## src/rtl/hazard_stall_ctrl.sv

```systemverilog
// hazard_stall_ctrl: central stall/flush controller for the 5-stage pipeline.
// Arbitrates load-use, memory-wait and taken-branch hazards into per-stage
// stall (hold) and flush (bubble) vectors, with a sticky memory-wait watchdog.
// Optional feature macro: STALL_PERF_CNT_EN builds a saturating 32-bit
// stall-cycle counter on perf_stall_cycles; otherwise that port is tied to 0.
module hazard_stall_ctrl #(
    parameter int unsigned NUM_STAGES = 5,
    parameter int unsigned ID_STG     = 1,
    parameter int unsigned EX_STG     = 2,
    parameter int unsigned MEM_STG    = 3,
    parameter int unsigned LOAD_LAT   = 1,
    parameter int unsigned MAX_STALL  = 15
) (
    input  logic                  clk,
    input  logic                  rst_n,
    input  logic                  load_use_hazard,
    input  logic                  mem_busy,
    input  logic                  branch_taken,
    output logic [NUM_STAGES-1:0] stall,
    output logic [NUM_STAGES-1:0] flush,
    output logic                  busy,
    output logic                  stall_timeout,
    output logic [31:0]           perf_stall_cycles
);

    localparam int unsigned LU_W = $clog2(LOAD_LAT + 1);
    localparam int unsigned WD_W = $clog2(MAX_STALL + 1);
    localparam int unsigned PERF_W = 32;

    typedef enum logic [1:0] {
        IDLE     = 2'd0,
        LU_STALL = 2'd1,
        MEM_WAIT = 2'd2
    } state_e;

    state_e              state_q, state_d;
    logic [LU_W-1:0]     lu_cnt_q, lu_cnt_d;
    logic [WD_W-1:0]     wd_cnt_q, wd_cnt_d;
    logic                ret_lu_q, ret_lu_d;
    logic                timeout_q, timeout_d;

    logic [NUM_STAGES-1:0] mem_stall_m, mem_flush_m;
    logic [NUM_STAGES-1:0] lu_stall_m, lu_flush_m;
    logic [NUM_STAGES-1:0] br_flush_m;
    logic [NUM_STAGES-1:0] stall_c, flush_c;
    logic                  eff_lu_c;

    // Constant per-hazard stage masks.
    always_comb begin
        mem_stall_m = '0;
        mem_flush_m = '0;
        lu_stall_m  = '0;
        lu_flush_m  = '0;
        br_flush_m  = '0;
        for (int unsigned i = 0; i < NUM_STAGES; i++) begin
            mem_stall_m[i] = (i <= MEM_STG);
            mem_flush_m[i] = (i == MEM_STG + 1);
            lu_stall_m[i]  = (i <= ID_STG);
            lu_flush_m[i]  = (i == EX_STG);
            br_flush_m[i]  = (i >= ID_STG) && (i <= EX_STG) && (i != 0);
        end
    end

    // Leaving MEM_WAIT resumes the interrupted state in the same cycle.
    assign eff_lu_c = (state_q == LU_STALL) || ((state_q == MEM_WAIT) && ret_lu_q);

    // Hazard arbitration: mem_busy > branch_taken > load-use.
    always_comb begin
        stall_c  = '0;
        flush_c  = '0;
        state_d  = state_q;
        lu_cnt_d = lu_cnt_q;
        ret_lu_d = ret_lu_q;
        if (mem_busy) begin
            stall_c = mem_stall_m;
            flush_c = mem_flush_m;
            state_d = MEM_WAIT;
            if (state_q != MEM_WAIT) begin
                ret_lu_d = (state_q == LU_STALL);
            end
        end else if (branch_taken) begin
            flush_c  = br_flush_m;
            state_d  = IDLE;
            lu_cnt_d = '0;
            ret_lu_d = 1'b0;
        end else if (eff_lu_c) begin
            stall_c  = lu_stall_m;
            flush_c  = lu_flush_m;
            ret_lu_d = 1'b0;
            if (lu_cnt_q <= LU_W'(1)) begin
                state_d  = IDLE;
                lu_cnt_d = '0;
            end else begin
                state_d  = LU_STALL;
                lu_cnt_d = lu_cnt_q - LU_W'(1);
            end
        end else if (load_use_hazard) begin
            stall_c  = lu_stall_m;
            flush_c  = lu_flush_m;
            ret_lu_d = 1'b0;
            if (LOAD_LAT > 1) begin
                state_d  = LU_STALL;
                lu_cnt_d = LU_W'(LOAD_LAT - 1);
            end else begin
                state_d = IDLE;
            end
        end else begin
            state_d  = IDLE;
            ret_lu_d = 1'b0;
        end
    end

    // Watchdog: counts consecutive mem_busy cycles, saturating at MAX_STALL.
    always_comb begin
        wd_cnt_d  = '0;
        timeout_d = timeout_q;
        if (mem_busy) begin
            wd_cnt_d = (wd_cnt_q == WD_W'(MAX_STALL)) ? wd_cnt_q : wd_cnt_q + WD_W'(1);
            if (wd_cnt_d == WD_W'(MAX_STALL)) begin
                timeout_d = 1'b1;
            end
        end
    end

    // Controller state registers.
    always_ff @(posedge clk) begin
        if (!rst_n) begin
            state_q   <= IDLE;
            lu_cnt_q  <= '0;
            wd_cnt_q  <= '0;
            ret_lu_q  <= 1'b0;
            timeout_q <= 1'b0;
        end else begin
            state_q   <= state_d;
            lu_cnt_q  <= lu_cnt_d;
            wd_cnt_q  <= wd_cnt_d;
            ret_lu_q  <= ret_lu_d;
            timeout_q <= timeout_d;
        end
    end

`ifdef STALL_PERF_CNT_EN
    logic [PERF_W-1:0] perf_q, perf_d;

    // Saturating count of cycles with any stage stalled.
    always_comb begin
        perf_d = perf_q;
        if ((|stall_c) && (perf_q != {PERF_W{1'b1}})) begin
            perf_d = perf_q + PERF_W'(1);
        end
    end

    // Performance counter register.
    always_ff @(posedge clk) begin
        if (!rst_n) begin
            perf_q <= '0;
        end else begin
            perf_q <= perf_d;
        end
    end

    assign perf_stall_cycles = rst_n ? perf_q : '0;
`else
    assign perf_stall_cycles = PERF_W'(0);
`endif

    // All outputs are held at zero while reset is asserted.
    assign stall         = rst_n ? stall_c : '0;
    assign flush         = rst_n ? flush_c : '0;
    assign busy          = rst_n && (state_q != IDLE);
    assign stall_timeout = rst_n && timeout_q;

endmodule

```

## config.mk

```make
export PLATFORM = asap7
export DESIGN_NAME = hazard_stall_ctrl
export DESIGN_NICKNAME = d
export VERILOG_FILES = /design/src/rtl/hazard_stall_ctrl.sv
export SDC_FILE = /design/constraint.sdc
export NUM_CORES = 1
export LEC_CHECK = 0
export BUFFER_PORTS_ARGS = -buffer_cell BUFx2_ASAP7_75t_R
export CAP_MARGIN = 20
export CORE_UTILIZATION = 41
export CORNER = TC
export CTS_CLUSTER_DIAMETER = 5
export DETAILED_ROUTE_END_ITERATION = 10
export GPL_ROUTABILITY_DRIVEN = 0
export PLACE_DENSITY = 0.81
export SLEW_MARGIN = 20
export SYNTH_ARGS = -nofsm -noshare
export SYNTH_HDL_FRONTEND = slang
export SYNTH_SLANG_ARGS = --single-unit
```

## constraint.sdc

```tcl
# times in ps, capacitances in fF
create_clock -name clk -period 240 [get_ports clk]
set_clock_uncertainty 10 [all_clocks]
set_input_delay 60 -clock clk [delete_from_list [all_inputs] [get_ports clk]]
set_output_delay 60 -clock clk [all_outputs]
set_load 2 [all_outputs]
```

## asap7_excerpts/config.mk

```make
# Some lines of asap7/config.mk
# A value set with ?= is a default, which the design's own settings replace.
export DONT_USE_CELLS          = *x1p*_ASAP7* *xp*_ASAP7*
export DONT_USE_CELLS          += SDF* ICG*
export PLACE_DENSITY ?= 0.60
export MIN_ROUTING_LAYER       ?= M2
export MIN_CLK_ROUTING_LAYER   ?= M4
export MAX_ROUTING_LAYER       ?= M7
```

## asap7_excerpts/tech.lef

```lef
# Some lines of asap7/lef/asap7_tech_1x_201209.lef
LAYER M2
  TYPE ROUTING ;
  DIRECTION HORIZONTAL ;
  WIDTH 0.018 ;
  PITCH 0.045 0.036 ;
END M2
LAYER M3
  TYPE ROUTING ;
  DIRECTION VERTICAL ;
  PITCH 0.036 ;
  WIDTH 0.018 ;
END M3
LAYER M4
  TYPE ROUTING ;
  DIRECTION HORIZONTAL ;
  PITCH 0.048 ;
  WIDTH 0.024 ;
END M4
LAYER M5
  TYPE ROUTING ;
  DIRECTION VERTICAL ;
  PITCH 0.048 ;
  WIDTH 0.024 ;
END M5
LAYER M6
  TYPE ROUTING ;
  DIRECTION HORIZONTAL ;
  PITCH 0.064 ;
  WIDTH 0.032 ;
END M6
LAYER M7
  TYPE ROUTING ;
  DIRECTION VERTICAL ;
  PITCH 0.064 ;
  WIDTH 0.032 ;
  TYPE ROUTING ;
  DIRECTION VERTICAL ;
END M7
# Some lines of asap7/lef/asap7sc7p5t_28_R_1x_220121a.lef
SITE asap7sc7p5t
  CLASS CORE ;
  SIZE 0.054 BY 0.270 ;
END asap7sc7p5t
```

## asap7_excerpts/setRC.tcl

```tcl
# Some lines of asap7/setRC.tcl
# kohm/um and fF/um, for estimates until the routed wires are extracted.
set_layer_rc -layer M2 -resistance 4.62311E-02 -capacitance 1.84542E-01
set_layer_rc -layer M3 -resistance 3.63251E-02 -capacitance 1.53955E-01
set_layer_rc -layer M4 -resistance 2.03083E-02 -capacitance 1.89434E-01
set_layer_rc -layer M5 -resistance 1.93005E-02 -capacitance 1.71593E-01
set_layer_rc -layer M6 -resistance 1.18619E-02 -capacitance 1.76146E-01
set_layer_rc -layer M7 -resistance 1.25311E-02 -capacitance 1.47030E-01
set_wire_rc -signal -resistance 3.23151E-02 -capacitance 1.73323E-01
set_wire_rc -clock -resistance 5.13971E-02 -capacitance 1.44549E-01
```

## asap7_excerpts/cells.lib

```liberty
/* An excerpt, not the whole library; the values are those that the flow read. It holds, for a
   selection of cell families, the type with the most total area after synthesis (run 1). It also
   covers part of the worst setup path after layout (run 1). Delay tables are given for some arcs of
   that path. Of an arc's conditions, only those that set its delay on the path are kept. The other
   tables are samples, cut to their first index points. Units and nominal conditions, the same in
   each file, are given once. Other cells, attributes and tables are omitted. */
/* asap7/lib/NLDM/asap7sc7p5t_INVBUF_RVT_TT_nldm_220122.lib.gz */
library (asap7sc7p5t_INVBUF_RVT_TT_nldm_211120) {
  delay_model : table_lookup;
  capacitive_load_unit (1,ff);
  leakage_power_unit : "1pW";
  time_unit : "1ps";
  voltage_unit : "1V";
  input_threshold_pct_fall : 50;
  input_threshold_pct_rise : 50;
  nom_temperature : 25;
  nom_voltage : 0.7;
  output_threshold_pct_fall : 50;
  output_threshold_pct_rise : 50;
  slew_lower_threshold_pct_fall : 10;
  slew_lower_threshold_pct_rise : 10;
  slew_upper_threshold_pct_fall : 90;
  slew_upper_threshold_pct_rise : 90;
  operating_conditions (PVT_0P7V_25C) {
    process : 1;
    temperature : 25;
    voltage : 0.7;
  }
  lu_table_template (delay_template_7x7_x1) {
    variable_1 : input_net_transition;
    variable_2 : total_output_net_capacitance;
  }
  power_lut_template (power_template_7x7_x1) {
    variable_1 : input_transition_time;
    variable_2 : total_output_net_capacitance;
  }
  cell (BUFx2_ASAP7_75t_R) {
    area : 0.0729;
    leakage_power () {
      value : 136.426;
    }
    pin (Y) {
      direction : output;
      function : "A";
      timing () {
        related_pin : "A";
        timing_sense : positive_unate;
        timing_type : combinational;
        cell_rise (delay_template_7x7_x1) {
          index_1 ("5, 10, 20, 40, 80, 160, 320");
          index_2 ("1.44, 2.88, 5.76, 11.52, 23.04, 46.08, 92.16");
          values ( \
            "17.1391, 20.4947, 26.5415, 38.1179, 60.9729, 106.576, 197.685", \
            "18.9382, 22.2233, 28.3809, 39.8884, 62.7182, 108.327, 199.436", \
            "22.2077, 25.515, 31.5351, 43.0399, 65.9169, 111.526, 202.637", \
            "27.6291, 31.04, 37.1229, 48.6769, 71.4952, 117.088, 208.215", \
            "34.9755, 38.488, 44.615, 56.2311, 79.1033, 124.755, 215.846", \
            "44.65, 48.4698, 54.6971, 66.3408, 89.2373, 135.164, 226.117", \
            "56.8816, 61.3067, 67.9985, 79.7046, 102.412, 148.057, 239.265" \
          );
        }
      }
      internal_power () {
        related_pin : "A";
        rise_power (power_template_7x7_x1) {
          index_1 ("5, 10, 20");
          index_2 ("1.44, 2.88");
          values ( \
            "0.173793, 0.182104", \
            "0.170148, 0.177769", \
            "0.162561, 0.167426" \
          );
        }
      }
    }
    pin (A) {
      direction : input;
      capacitance : 0.534279;
      rise_capacitance : 0.534279;
      fall_capacitance : 0.53423;
    }
  }
  cell (INVx1_ASAP7_75t_R) {
    area : 0.04374;
    leakage_power () {
      value : 51.1588;
    }
    pin (Y) {
      direction : output;
      function : "!A";
      timing () {
        related_pin : "A";
        timing_sense : negative_unate;
        timing_type : combinational;
        cell_fall (delay_template_7x7_x1) {
          index_1 ("5, 10, 20, 40, 80, 160, 320");
          index_2 ("0.72, 1.44, 2.88, 5.76, 11.52, 23.04, 46.08");
          values ( \
            "6.00518, 8.39622, 13.0781, 22.4237, 41.1426, 78.379, 153.031", \
            "7.71302, 10.1596, 14.8368, 24.1492, 42.761, 80.0613, 154.617", \
            "10.1061, 13.3743, 18.4017, 27.697, 46.399, 83.5346, 158.105", \
            "13.269, 17.8226, 24.5832, 35.049, 53.655, 90.7296, 165.181", \
            "17.3575, 23.7179, 33.1966, 47.1425, 68.0362, 105.158, 179.514", \
            "22.5185, 31.2389, 44.3655, 63.7283, 92.1292, 134.491, 208.906", \
            "28.6074, 40.4989, 58.5851, 85.3283, 124.678, 182.428, 267.697" \
          );
        }
      }
    }
    pin (A) {
      direction : input;
      capacitance : 0.619928;
      rise_capacitance : 0.619928;
      fall_capacitance : 0.619647;
    }
  }
}
/* asap7/lib/NLDM/asap7sc7p5t_OA_RVT_TT_nldm_211120.lib.gz */
library (asap7sc7p5t_OA_RVT_TT_nldm_211120) {
  lu_table_template (delay_template_7x7_x1) {
    variable_1 : input_net_transition;
    variable_2 : total_output_net_capacitance;
  }
  cell (OA211x2_ASAP7_75t_R) {
    area : 0.11664;
    pin (Y) {
      direction : output;
      function : "(A1 * B * C) + (A2 * B * C)";
      timing () {
        related_pin : "C";
        timing_sense : positive_unate;
        timing_type : combinational;
        when : "(A1 * A2 * B)";
        cell_fall (delay_template_7x7_x1) {
          index_1 ("5, 10, 20, 40, 80, 160, 320");
          index_2 ("1.44, 2.88, 5.76, 11.52, 23.04, 46.08, 92.16");
          values ( \
            "37.0058, 41.0607, 47.5157, 58.1901, 77.7215, 115.512, 190.652", \
            "38.6479, 42.7264, 49.1665, 59.8445, 79.4002, 117.215, 192.336", \
            "42.104, 46.1781, 52.5883, 63.3702, 82.926, 120.724, 195.861", \
            "49.774, 53.8421, 60.2916, 71.0875, 90.6308, 128.458, 203.58", \
            "64.0913, 68.2256, 74.6866, 85.4773, 104.973, 142.811, 217.838", \
            "86.499, 91.0953, 98.195, 109.334, 129.061, 166.855, 241.953", \
            "118.42, 123.889, 131.769, 143.737, 163.894, 201.632, 276.585" \
          );
        }
      }
    }
    pin (A1) {
      direction : input;
      capacitance : 0.488092;
      rise_capacitance : 0.483123;
      fall_capacitance : 0.488092;
    }
    pin (A2) {
      direction : input;
      capacitance : 0.516908;
      rise_capacitance : 0.516651;
      fall_capacitance : 0.516908;
    }
    pin (B) {
      direction : input;
      capacitance : 0.393812;
      rise_capacitance : 0.393812;
      fall_capacitance : 0.387549;
    }
    pin (C) {
      direction : input;
      capacitance : 0.404454;
      rise_capacitance : 0.404454;
      fall_capacitance : 0.395856;
    }
  }
  cell (OA21x2_ASAP7_75t_R) {
    area : 0.10206;
    leakage_power () {
      value : 177.822;
    }
    pin (Y) {
      direction : output;
      function : "(A1 * B) + (A2 * B)";
    }
    pin (A1) {
      direction : input;
      capacitance : 0.554684;
      rise_capacitance : 0.547145;
      fall_capacitance : 0.554684;
    }
    pin (A2) {
      direction : input;
      capacitance : 0.584891;
      rise_capacitance : 0.583924;
      fall_capacitance : 0.584891;
    }
    pin (B) {
      direction : input;
      capacitance : 0.572654;
      rise_capacitance : 0.572654;
      fall_capacitance : 0.565111;
    }
  }
}
/* asap7/lib/NLDM/asap7sc7p5t_SEQ_RVT_TT_nldm_220123.lib */
library (asap7sc7p5t_SEQ_RVT_TT_nldm_220123) {
  power_lut_template (passive_power_template_7x1) {
    variable_1 : input_transition_time;
  }
  cell (DFFHQNx1_ASAP7_75t_R) {
    area : 0.2916;
    leakage_power () {
      value : 229.737;
    }
    pin (QN) {
      direction : output;
      function : "IQN";
    }
    pin (CLK) {
      direction : input;
      capacitance : 0.474736;
      rise_capacitance : 0.474467;
      fall_capacitance : 0.474736;
      internal_power () {
        when : "(!D * !QN)";
        fall_power (passive_power_template_7x1) {
          index_1 ("5, 10");
          values ( \
            "0.573837, 0.570405" \
          );
        }
      }
    }
    pin (D) {
      direction : input;
      capacitance : 0.558822;
      rise_capacitance : 0.558822;
      fall_capacitance : 0.555706;
    }
    ff (IQN,IQNN) {
      clocked_on : "CLK";
      next_state : "!D";
    }
  }
}
/* asap7/lib/NLDM/asap7sc7p5t_SIMPLE_RVT_TT_nldm_211120.lib.gz */
library (asap7sc7p5t_SIMPLE_RVT_TT_nldm_211120) {
  cell (AND2x2_ASAP7_75t_R) {
    area : 0.08748;
    leakage_power () {
      value : 149.786;
    }
    pin (Y) {
      direction : output;
      function : "(A * B)";
    }
    pin (A) {
      direction : input;
      capacitance : 0.483326;
      rise_capacitance : 0.483326;
      fall_capacitance : 0.470103;
    }
    pin (B) {
      direction : input;
      capacitance : 0.526322;
      rise_capacitance : 0.526025;
      fall_capacitance : 0.526322;
    }
  }
}
```

* Cells and area after synthesis (run 1), for the excerpt's cell types
** Instances and area
- BUFx2 :: number 38, area of all instances 2.770 um^2
- DFFHQNx1 :: number 6, area of all instances 1.750 um^2
- AND2x2 :: number 4, area of all instances 0.350 um^2
- OA21x2 :: number 3, area of all instances 0.306 um^2
- INVx1 :: number 6, area of all instances 0.262 um^2
- OA211x2 :: number 1, area of all instances 0.117 um^2
- types not in the excerpt (12) :: number 15, area of all instances 1.516 um^2
- total :: number 73, area of all instances 7.071 um^2

* Cell delays on the worst setup path of the routed design (run 1)
Loads are pin plus wire capacitance. Wire resistance can move a delay away from a plain table lookup.
** Start of the path
- Kind :: input port to output port
- Input arrival :: 60.0 ps
** Arc by arc
- BUFx2 :: pins A to Y, edge in and out rise to rise, wire delay to the input 0.0 ps, input slew 0.2 ps, load capacitance 3.03 fF, cell delay 19.1 ps, output arrival 79.1 ps
- INVx1 :: pins A to Y, edge in and out rise to fall, wire delay to the input 0.1 ps, input slew 17.5 ps, load capacitance 2.21 fF, cell delay 15.1 ps, output arrival 94.4 ps
- OA211x2 :: pins C to Y, edge in and out fall to fall, wire delay to the input 0.1 ps, input slew 19.1 ps, load capacitance 0.56 fF, cell delay 39.3 ps, output arrival 133.8 ps
- BUFx2 :: pins A to Y, edge in and out fall to fall, wire delay to the input 0.0 ps, input slew 12.5 ps, load capacitance 2.23 fF, cell delay 22.6 ps, output arrival 156.4 ps
** End of the path
- Arrival :: 156.6 ps
- Data required time :: 170.0 ps
- Slack :: 13.4 ps

==> metrics.json, run 1 <==
{
  "tritoncts_clock_tree": "done",
  "fmax_mhz": 4410,
  "max_cap_violations": 0,
  "placement.setup.worst_slack_ps": 13.3,
  "critPathMaxFanout": 4,
  "cts_h_tree_lvls": 1,
  "grt_first_pass_wirelength_um": 174,
  "fill_cells": 105,
  "netlist_top_cells_area": "BUFx2_ASAP7_75t_R, DFFHQNx1_ASAP7_75t_R, AND2x2_ASAP7_75t_R",
  "p_comb_frac": 0.237,
  "buffer_ports.inserted": 13,
  "antenna_cells": 0,
  "internal_power_mw": 0.0481,
  "clock_transition_at_the_register_clock_pins_on_the_worst_setup_and_hold_paths_after_cts_ps": 12,
  "via_per_inst": 3.97,
  "report.final.setup_viol": 0,
  "total_routing_usage_reported_by_global_routing": 0.0396,
  "post-route-util": 0.462,
  "worst_skew_pair.late_latency_ps": 36,
  "layout-drive-gt1-share": 0.310,
  "tightestPinTransition_ps": 61.3,
  "syn2layout_area_growth_pct": 8.66,
  "setup.worst_path.class": "in -> out",
  "start_kind": "primary input",
  "cts_setup_buffers": 0,
  "overflow": 0,
  "slew_headroom": 0.808,
  "hold_buffers": 0,
  "width_of_the_chip_um": 6.15,
  "seq_area_um2": 1.75,
  "timing.final.crit_share": 0.944,
  "synth_top_cells_by_count": "BUFx2_ASAP7_75t_R, DFFHQNx1_ASAP7_75t_R, INVx1_ASAP7_75t_R",
  "hold_violations": 0,
  "dp_hpwl_um": 104,
  "core.rowCount": 15,
  "fin_crit_ps": 227,
  "yosysSeqAreaShare": 0.247,
  "rsz0062_at_grt": "no",
  "yosys_most_used_dff": "DFFHQNx1_ASAP7_75t_R",
  "numCtsBuffers": 3,
  "timing.hold.worst.start": "mem_busy",
  "nNetsFinal": 91,
  "final_tns_setup_ps": 0,
  "drt-m2-wl_um": 26,
  "area_occupied_by_multi_input_gates_um2": 2.10,
  "dr.pass1.iters": 2,
  "critical-path-slowest-cell": "OA211x2_ASAP7_75t_R",
  "endpoint_kind": "primary output",
  "synth_area_leader_cell": "BUFx2_ASAP7_75t_R",
  "cts_repair_resize_count": 0,
  "critical_path.reg2reg.startpoint": "wd_cnt_q[1]",
  "clock-root-buffer": "BUFx2_ASAP7_75t_R",
  "total_die_area_um2": 37.8,
  "setup_slack_ps": 13.4,
  "placeableCoreArea_um2": 16.6,
  "pwr-share-clk": 0.323,
  "routed_wl_m4_um": 29,
  "routed_wire_length_per_instance_um": 1.03,
  "route.final.wire_length_um": 117,
  "number_of_global_route_vias_before_repair": 479,
  "cpMostUsedCell": "BUFx2_ASAP7_75t_R",
  "cell_with_the_most_instances_after_synthesis": "BUFx2_ASAP7_75t_R",
  "vias": 453,
  "clock_sinks": 6,
  "power_switching_mw": 0.0237,
  "share_seq_of_total_power": 0.440,
  "timing_max_transition_violations_final": 0,
  "postRouteAntennaNets": 0,
  "cts_buffer_depth": 2,
  "critPathLaunch": "mem_busy",
  "drt-initial-drc-count": 2,
  "status": "complete, no violations",
  "syn-mean-instance-area_um2": 0.0969,
  "initial_standard_cell_utilization_of_the_core": 0.425,
  "num_io_pins": 49,
  "top_layer_used": "M5",
  "synth.yosys.warnings": 1,
  "swShare": 0.330,
  "required_ps": 170,
  "synthesis.area_um2": 7.07,
  "critical_path.cell_chain": "BUFx2, INVx1, OA211x2, BUFx2",
  "grt_max_degree": 9,
  "worst_ir_drop_vdd_mv": 1.65,
  "power.static_leakage_nw": 4.98,
  "postSynthRegisterBits": 6,
  "synthesis.instances": 73,
  "crit_path_largest_cell_delay_ps": 39,
  "min-delay-path-class": "in -> reg",
  "asyncSetResetFlopFracSynth": 0,
  "drc_viols": 0,
  "die_height_um": 6.15,
  "ys_types": 18,
  "timing.critical_path.arrival_ps": 157,
  "powerDensity_nw_per_um2": 9340,
  "post-synth-top-area-fraction": 0.392,
  "m3WireLength_um": 37
}
cell type report:
class / instances / share of cell area
Multi-Input combinational cell: 21 / 0.273
Timing Repair Buffer: 13 / 0.123
Clock buffer: 3 / 0.0285
Sequential cell: 6 / 0.228
Tap cell: 30 / 0.114
Tie cell: 35 / 0.199
Inverter: 6 / 0.0342
worst max-delay path: cells and delay by family:
family / cells / cell delay [ps]
AOI/OAI and AO/OA: 1 / 39
buffers and inverters: 3 / 57
placed cells by master, fill, tap and decap left out:
cell                   n
DFFHQNx1_ASAP7_75t_R   6
OR4x1_ASAP7_75t_R      1
AND3x2_ASAP7_75t_R     1
NOR3x1_ASAP7_75t_R     1
INVx1_ASAP7_75t_R      6
NAND2x1_ASAP7_75t_R    1
OAI21x1_ASAP7_75t_R    1
AO21x1_ASAP7_75t_R     1
AND2x2_ASAP7_75t_R     4
OA21x2_ASAP7_75t_R     3
TIELOx1_ASAP7_75t_R   35
AND2x4_ASAP7_75t_R     1
NOR2x1_ASAP7_75t_R     2
OR3x1_ASAP7_75t_R      2
OA211x2_ASAP7_75t_R    1
BUFx2_ASAP7_75t_R     16
AND3x1_ASAP7_75t_R     2
layer usage:
metal	up-vias	global-route usage
M3	54	0.0455
M6	0	0
M2	192	0.0458
M1	175	-
M5	0	0.0631
M4	32	0.0556
M7	-	0
logic make-up after synthesis:
kind of cell / count (synthesis) / synth area share
DFF: 6 / 0.247
AOI/OAI and AO/OA: 6 / 0.0887
buffers and inverters: 45 / 0.449
other: 1 / 0.00619
and+or+nand+nor: 15 / 0.208
metrics by stage:
step | area, um2 | cells | power [mW] | hold WS, ps
after floorplan | 8.56 | 107 | 0.0555 | 53.1
final | 7.68 | 114 | 0.0718 | 39.3
after CTS | 7.68 | 114 | 0.0718 | 38.8
after detailed placement | 7.46 | 111 | 0.0489 | 57.9
after global placement | 7.46 | 111 | 0.0488 | 57.3
after global routing | 7.68 | 114 | 0.0748 | 37.8
power by group through the flow:
stage	sequential (mW)	combinational [mW]	clock, mW
final	0.0316	0.0170	0.0232
after global routing	0.0316	0.0180	0.0252
after CTS	0.0316	0.0166	0.0236
after detailed placement	0.0324	0.0166	0
after global placement	0.0324	0.0165	0
after floorplan	0.0318	0.0236	0
registers in the layout, summed over array words and instances (netlist names):
register   cells
timeout_q      1
state_q        1
wd_cnt_q       4
worst paths after layout:
path / endpoint / slack (ps) / cells after the start
setup reg to reg: wd_cnt_q[0] / 72 / 3
hold reg to reg: timeout_q / 58 / 2
setup / recovery: flush[2] / 13 / 4
hold / removal: state_q[1] / 39 / 2
Power figures use the tool's default switching activity.
==> run 2: changes to the inputs <==
--- a/config.mk
+++ b/config.mk
@@ -14,5 +14,5 @@
 export GPL_ROUTABILITY_DRIVEN = 0
 export PLACE_DENSITY = 0.81
-export SLEW_MARGIN = 20
+export SLEW_MARGIN = 15
 export SYNTH_ARGS = -nofsm -noshare
 export SYNTH_HDL_FRONTEND = slang
==> constraint.sdc (replaced) <==
# times in ps, capacitances in fF
create_clock -name clk -period 283 [get_ports clk]
set_clock_uncertainty 10 [all_clocks]
set_input_delay 70.75 -clock clk [delete_from_list [all_inputs] [get_ports clk]]
set_output_delay 70.75 -clock clk [all_outputs]
set_load 10 [all_outputs]
==> metrics.json, run 2 (synthesis gave the netlist of run 1 again) <==
{
  "width_of_the_chip": {"value": 6.15, "unit": "um", "change": "unchanged"},
  "antenna_cells": {"value": 0, "change": "unchanged"},
  "initial_standard_cell_utilization_of_the_core": {"value": 0.425, "change": "unchanged"},
  "total_die_area": {"value": 37.8, "unit": "um2", "change": "unchanged"},
  "timing.critical_path.depth": {"value": 4, "change": "unchanged"},
  "share_seq_of_total_power": {"value": 0.297, "change": "-0.143"},
  "largest-register": "wd_cnt_q",
  "dr.pass1.iters": {"value": 1, "change": "-1"},
  "fill_cells": {"value": 98, "change": "-6.7%"},
  "hold_buffers": {"value": 0, "change": "unchanged"},
  "grt-busiest-layer": "M4",
  "whs_endpoint": "state_q[1]",
  "clock-root-buffer": "BUFx2_ASAP7_75t_R",
  "layout-drive-gt1-share": {"value": 0.310, "change": "unchanged"},
  "endpoint_kind": "primary output",
  "r2r_slack": {"value": 116, "unit": "ps", "change": "+44 ps"},
  "route.final.wire_length": {"value": 116, "unit": "um", "change": "-0.85%"},
  "seq_area": {"value": 1.75, "unit": "um2", "change": "unchanged"},
  "gr-usage-m4": {"value": 0.0615, "change": "+0.00591"},
  "timing.hold.worst.start": "mem_busy",
  "power_switching": {"value": 0.0494, "unit": "mW", "change": "+110%"},
  "hold_violations": {"value": 0, "change": "unchanged"},
  "min-delay-path-class": "in -> reg",
  "internal_power": {"value": 0.0409, "unit": "mW", "change": "-15%"},
  "cpMostUsedCell": "BUFx2_ASAP7_75t_R",
  "routed_wl_m4": {"value": 31, "unit": "um", "change": "+6.9%"},
  "overflow": {"value": 0, "change": "unchanged"},
  "ff2ff_path_depth": {"value": 3, "change": "unchanged"},
  "slew_headroom": {"value": 0.810, "change": "+0.00140"},
  "critical_path.reg2reg.startpoint": "wd_cnt_q[1]",
  "rsz0062_at_grt": "no",
  "timing.critical_path.max_delay_family": "buffers and inverters",
  "powerDensity": {"value": 11700, "unit": "nW/um2", "change": "+26%"},
  "status": "complete, no violations",
  "final_tns_setup": {"value": 0, "unit": "ps", "change": "unchanged"},
  "drc_viols": {"value": 0, "change": "unchanged"},
  "routed_wire_length_per_instance": {"value": 1.02, "unit": "um", "change": "-0.85%"},
  "critPathMaxFanout": {"value": 4, "change": "unchanged"},
  "timing.final.crit_share": 0.929,
  "timing_max_transition_violations_final": {"value": 0, "change": "unchanged"},
  "clock_sinks": {"value": 6, "change": "unchanged"},
  "via_per_inst": {"value": 3.98, "change": "+0.22%"},
  "m3WireLength": {"value": 38, "unit": "um", "change": "+2.7%"},
  "syn2layout_area_growth": {"value": 8.66, "unit": "%", "change": "unchanged"},
  "p_comb_frac": {"value": 0.491, "change": "+0.254"},
  "drt-initial-drc-count": {"value": 0, "change": "-2"},
  "most-common-layout-cells": "TIELOx1_ASAP7_75t_R, BUFx2_ASAP7_75t_R, INVx1_ASAP7_75t_R, DFFHQNx1_ASAP7_75t_R, AND2x2_ASAP7_75t_R",
  "worst_skew_pair.late_latency": {"value": 36, "unit": "ps", "change": "about the same"},
  "cts_setup_buffers": {"value": 0, "change": "unchanged"},
  "vias": {"value": 454, "change": "+0.22%"},
  "core.rowCount": {"value": 15, "change": "unchanged"},
  "nNetsFinal": {"value": 91, "change": "unchanged"},
  "setup.worst_path.class": "in -> out",
  "cts_h_tree_lvls": {"value": 1, "change": "unchanged"},
  "fin_crit_ps": 263,
  "buffer_ports.inserted": {"value": 13, "change": "unchanged"},
  "post-route-util": {"value": 0.462, "change": "unchanged"},
  "placement.setup.worst_slack": {"value": 19.6, "unit": "ps", "change": "+6.29 ps"},
  "power.static_leakage": {"value": 4.98, "unit": "nW", "change": "unchanged"},
  "critical_path_buf_inv_count": {"value": 3, "change": "unchanged"},
  "m2_usage": {"value": 0.0501, "change": "+0.00426"},
  "required": {"value": 202, "unit": "ps", "change": "+32 ps"},
  "worst_ir_drop_vdd": {"value": 2.42, "unit": "mV", "change": "+47%"},
  "largestRegisters": "wd_cnt_q (4), state_q (1), timeout_q (1)",
  "postRouteAntennaNets": {"value": 0, "change": "unchanged"},
  "total_routing_usage_reported_by_global_routing": {"value": 0.0409, "change": "+0.00123"},
  "tightestPinTransition": {"value": 60.9, "unit": "ps", "change": "-0.448 ps"},
  "grt_max_degree": {"value": 9, "change": "unchanged"},
  "swShare": {"value": 0.547, "change": "+0.217"},
  "die_height": {"value": 6.15, "unit": "um", "change": "unchanged"},
  "tritoncts_clock_tree": "done",
  "fmax_mhz": 3800,
  "start_kind": "primary input",
  "numCtsBuffers": {"value": 3, "change": "unchanged"},
  "critical_path.cell_chain": "BUFx2, INVx1, OA211x2, BUFx2",
  "gr-usage-m3": {"value": 0.0517, "change": "+0.00624"},
  "pwr-share-clk": {"value": 0.212, "change": "-0.111"},
  "critical-path-slowest-cell": "OA211x2_ASAP7_75t_R",
  "num_io_pins": {"value": 49, "change": "unchanged"},
  "layout_commonest_cell": "TIELOx1_ASAP7_75t_R",
  "worstReg2RegEnd": "timeout_q",
  "clock_transition_at_the_register_clock_pins_on_the_worst_setup_and_hold_paths_after_cts": {"value": 12, "unit": "ps", "change": "about the same"},
  "max_cap_violations": {"value": 0, "change": "unchanged"},
  "dp_hpwl": {"value": 106, "unit": "um", "change": "+1.4%"},
  "crit_path_largest_cell_delay": {"value": 39, "unit": "ps", "change": "about the same"},
  "drt-m2-wl": {"value": 24, "unit": "um", "change": "-7.7%"},
  "timing.hold.worst_path_depth": {"value": 2, "change": "unchanged"},
  "cts_buffer_depth": {"value": 2, "change": "unchanged"},
  "holdWs": {"value": 50.4, "unit": "ps", "change": "+11.1 ps"},
  "report.final.setup_viol": {"value": 0, "change": "unchanged"},
  "grt_first_pass_wirelength": {"value": 186, "unit": "um", "change": "+6.9%"},
  "largest_register_ffs": {"value": 4, "change": "unchanged"},
  "number_of_global_route_vias_before_repair": {"value": 512, "change": "+6.9%"},
  "cts_repair_resize_count": {"value": 0, "change": "unchanged"},
  "area_occupied_by_multi_input_gates": {"value": 2.10, "unit": "um2", "change": "unchanged"},
  "placeableCoreArea": {"value": 16.6, "unit": "um2", "change": "unchanged"},
  "setup_slack": {"value": 20.0, "unit": "ps", "change": "+6.67 ps"},
  "timing.critical_path.arrival": {"value": 182, "unit": "ps", "change": "+26 ps"}
}
[run 2: layout make-up]
cell class                      instances  share of cell area
Inverter                                6              0.0342
Tie cell                               35               0.199
Timing Repair Buffer                   13               0.123
Sequential cell                         6               0.228
Tap cell                               30               0.114
Multi-Input combinational cell         21               0.273
Clock buffer                            3              0.0285
[run 2: worst reg2reg max path, delay by kind of cell, from the launching register on]
family | cells | stage delay, ps
DFF | 1 | 71
and+or+nand+nor | 2 | 54
AOI/OAI and AO/OA | 1 | 21
[run 2: per-stage QoR]
stage          instance area [um2]  cells  power [mW]
2_1_floorplan                 8.56    107      0.0772
3_3_place_gp                  7.46    111      0.0713
3_5_place_dp                  7.46    111      0.0714
4_1_cts                       7.68    114      0.0903
5_1_grt                       7.68    114      0.0927
6_report                      7.68    114      0.0903
[run 2: metal layers]
metal,part of all wire,vias to the layer above
M2,0.21,194
M5,0.18,0
M4,0.27,30
M6,0,0
M1,-,175
M7,0,-
M3,0.33,55
[run 2: worst max-delay path by stage]
| stage | from | end |
|---|---|---|
| final | mem_busy | flush[2] |
| after global routing | mem_busy | flush[2] |
| after CTS | mem_busy | flush[2] |
| after detailed placement | mem_busy | flush[2] |
| after global placement | mem_busy | flush[2] |
| after floorplan | branch_taken | stall[1] |
[run 2: power groups by stage]
stage	Sequential [mW]	Combinational [mW]	Clock, mW
2_1_floorplan	0.0270	0.0502	0
3_3_place_gp	0.0274	0.0439	0
3_5_place_dp	0.0274	0.0439	0
4_1_cts	0.0268	0.0440	0.0195
5_1_grt	0.0269	0.0452	0.0206
6_report	0.0268	0.0443	0.0191
==> run 3: changes to the inputs <==
- PLACE_DENSITY: 0.81 -> default
- PLACE_DENSITY_LB_ADDON: default -> 0.3
==> metrics.json, run 3 (synthesis gave the netlist of run 1 again) <==
{
  "status": "complete, no violations",
  "critPathMaxFanout": {"value": 4, "change": "unchanged"},
  "power.static_leakage": {"value": 4.98, "unit": "nW", "change": "unchanged"},
  "placeableCoreArea": {"value": 16.6, "unit": "um2", "change": "unchanged"},
  "drc_viols": {"value": 0, "change": "unchanged"},
  "cts_setup_buffers": {"value": 0, "change": "unchanged"},
  "fin_crit": {"value": 262, "unit": "ps", "change": "-0.509 ps"},
  "timing_max_transition_violations_final": {"value": 0, "change": "unchanged"},
  "fill_cells": {"value": 104, "change": "+6.1%"},
  "total_die_area": {"value": 37.8, "unit": "um2", "change": "unchanged"},
  "num_io_pins": {"value": 49, "change": "unchanged"},
  "min-delay-path-class": "in -> reg",
  "tightestPinTransition": {"value": 62.1, "unit": "ps", "change": "+1.20 ps"},
  "grt_max_degree": {"value": 9, "change": "unchanged"},
  "dp.cells": {"value": 111, "change": "unchanged"},
  "grt_first_pass_wirelength": {"value": 188, "unit": "um", "change": "+1.1%"},
  "final_tns_setup": {"value": 0, "unit": "ps", "change": "unchanged"},
  "width_of_the_chip": {"value": 6.15, "unit": "um", "change": "unchanged"},
  "most-common-layout-cells": "TIELOx1_ASAP7_75t_R, BUFx2_ASAP7_75t_R, INVx1_ASAP7_75t_R, DFFHQNx1_ASAP7_75t_R, AND2x2_ASAP7_75t_R",
  "total_routing_usage_reported_by_global_routing": {"value": 0.0417, "change": "+0.000830"},
  "report.final.setup_viol": {"value": 0, "change": "unchanged"},
  "largestRegisters": "wd_cnt_q (4), state_q (1), timeout_q (1)",
  "slew_headroom": {"value": 0.806, "change": "-0.00374"},
  "numCtsBuffers": {"value": 3, "change": "unchanged"},
  "dp_hpwl": {"value": 105, "unit": "um", "change": "-0.47%"},
  "overflow": {"value": 0, "change": "unchanged"},
  "powerDensity": {"value": 11800, "unit": "nW/um2", "change": "+0.36%"},
  "via_per_inst": {"value": 3.87, "change": "-2.9%"},
  "hold_buffers": {"value": 0, "change": "unchanged"},
  "drt-initial-drc-count": {"value": 6, "change": "+6"},
  "instances_no_fill": {"value": 114, "change": "unchanged"},
  "fmax": {"value": 3810, "unit": "MHz", "change": "+0.19%"},
  "routed_wl_m4": {"value": 35, "unit": "um", "change": "+13%"},
  "initial_standard_cell_utilization_of_the_core": {"value": 0.425, "change": "unchanged"},
  "vias": {"value": 441, "change": "-2.9%"},
  "nNetsFinal": {"value": 91, "change": "unchanged"},
  "syn2layout_area_growth": {"value": 8.66, "unit": "%", "change": "unchanged"},
  "largest_register_ffs": {"value": 4, "change": "unchanged"},
  "clock-root-buffer": "BUFx2_ASAP7_75t_R",
  "required": {"value": 202, "unit": "ps", "change": "about the same"},
  "clock_transition_at_the_register_clock_pins_on_the_worst_setup_and_hold_paths_after_cts": {"value": 12, "unit": "ps", "change": "about the same"},
  "buffer_ports.inserted": {"value": 13, "change": "unchanged"},
  "setup.worst_path.class": "in -> out",
  "clock_sinks": {"value": 6, "change": "unchanged"},
  "max_cap_violations": {"value": 0, "change": "unchanged"},
  "layout_commonest_cell": "TIELOx1_ASAP7_75t_R",
  "cts_repair_resize_count": {"value": 0, "change": "unchanged"},
  "core.rowCount": {"value": 15, "change": "unchanged"},
  "dr.pass1.iters": {"value": 2, "change": "+1"},
  "route.final.wire_length": {"value": 119, "unit": "um", "change": "+2.6%"},
  "timing.final.crit_share": {"value": 0.927, "change": "-0.00180"},
  "start_kind": "primary input",
  "timing.critical_path.arrival": {"value": 182, "unit": "ps", "change": "about the same"},
  "endpoint_kind": "primary output",
  "die_height": {"value": 6.15, "unit": "um", "change": "unchanged"},
  "rsz0062_at_grt": "no",
  "tritoncts_clock_tree": "done",
  "hold_violations": {"value": 0, "change": "unchanged"},
  "cts_h_tree_lvls": {"value": 1, "change": "unchanged"},
  "worst_skew_pair.late_latency": {"value": 36, "unit": "ps", "change": "about the same"},
  "layout-drive-gt1-share": {"value": 0.310, "change": "unchanged"},
  "seq_area": {"value": 1.75, "unit": "um2", "change": "unchanged"},
  "m3WireLength": {"value": 33, "unit": "um", "change": "-13%"},
  "largest-register": "wd_cnt_q",
  "holdWs": {"value": 50.3, "unit": "ps", "change": "-0.0853 ps"},
  "routed_wire_length_per_instance": {"value": 1.04, "unit": "um", "change": "+2.6%"},
  "drt-m2-wl": {"value": 30, "unit": "um", "change": "+25%"},
  "number_of_global_route_vias_before_repair": {"value": 490, "change": "-4.3%"},
  "antenna_cells": {"value": 0, "change": "unchanged"},
  "worst_ir_drop_vdd": {"value": 2.32, "unit": "mV", "change": "-4.2%"},
  "postRouteAntennaNets": {"value": 0, "change": "unchanged"},
  "area_occupied_by_multi_input_gates": {"value": 2.10, "unit": "um2", "change": "unchanged"},
  "cts_buffer_depth": {"value": 2, "change": "unchanged"}
}
==> run 3: cell counts in the layout (fill, tap and decap cells not counted) <==
No cell type changed its count.
==> run 3: worst max-delay path, stage by stage <==
cell and delay [ps]:
BUFx2_ASAP7_75t_R 19, INVx1_ASAP7_75t_R 15, OA211x2_ASAP7_75t_R 39, BUFx2_ASAP7_75t_R 36
==> run 3: cell type report <==
| type | count | area share |
|---|---|---|
| multi-input cells | 21 | 0.273 |
| repair buffers | 13 | 0.123 |
| well taps | 30 | 0.114 |
| tie cells | 35 | 0.199 |
| clock buffers | 3 | 0.0285 |
| inverters | 6 | 0.0342 |
| flip-flops and latches | 6 | 0.228 |
==> run 3: path summary, 6_finish.rpt <==
path / end / cells past startpoint / slack (ps) / start
worst max-delay path: flush[2] / 4 / 21 / mem_busy
worst min-delay path: state_q[1] / 2 / 50 / mem_busy
worst max register to register: timeout_q / 3 / 113 / wd_cnt_q[1]
worst min register to register: timeout_q / 2 / 57 / timeout_q
==> run 3: routing by layer <==
| metal | part of all wire | track usage |
|---|---|---|
| M6 | 0 | 0 |
| M5 | 0.16 | 0.0498 |
| M4 | 0.29 | 0.0650 |
| M3 | 0.28 | 0.0482 |
| M2 | 0.25 | 0.0565 |
| M7 | 0 | 0 |
==> run 3: stage by stage <==
step / utilization / total power [mW] / worst slack (ps) / area [um2]
after floorplan: - / 0.0772 / 22.8 / 8.56
after global placement: 0.449 / 0.0714 / 20.7 / 7.46
after detailed placement: 0.449 / 0.0714 / 20.1 / 7.46
after CTS: 0.462 / 0.0906 / 19.9 / 7.68
after global routing: 0.462 / 0.0931 / 16.5 / 7.68
final: 0.462 / 0.0906 / 20.6 / 7.68
==> run 3: power breakdown <==
group | switching, mW | internal, mW
Combinational | 0.0401 | 0.00423
Clock | 0.00872 | 0.0107
Sequential | 0.000923 | 0.0259
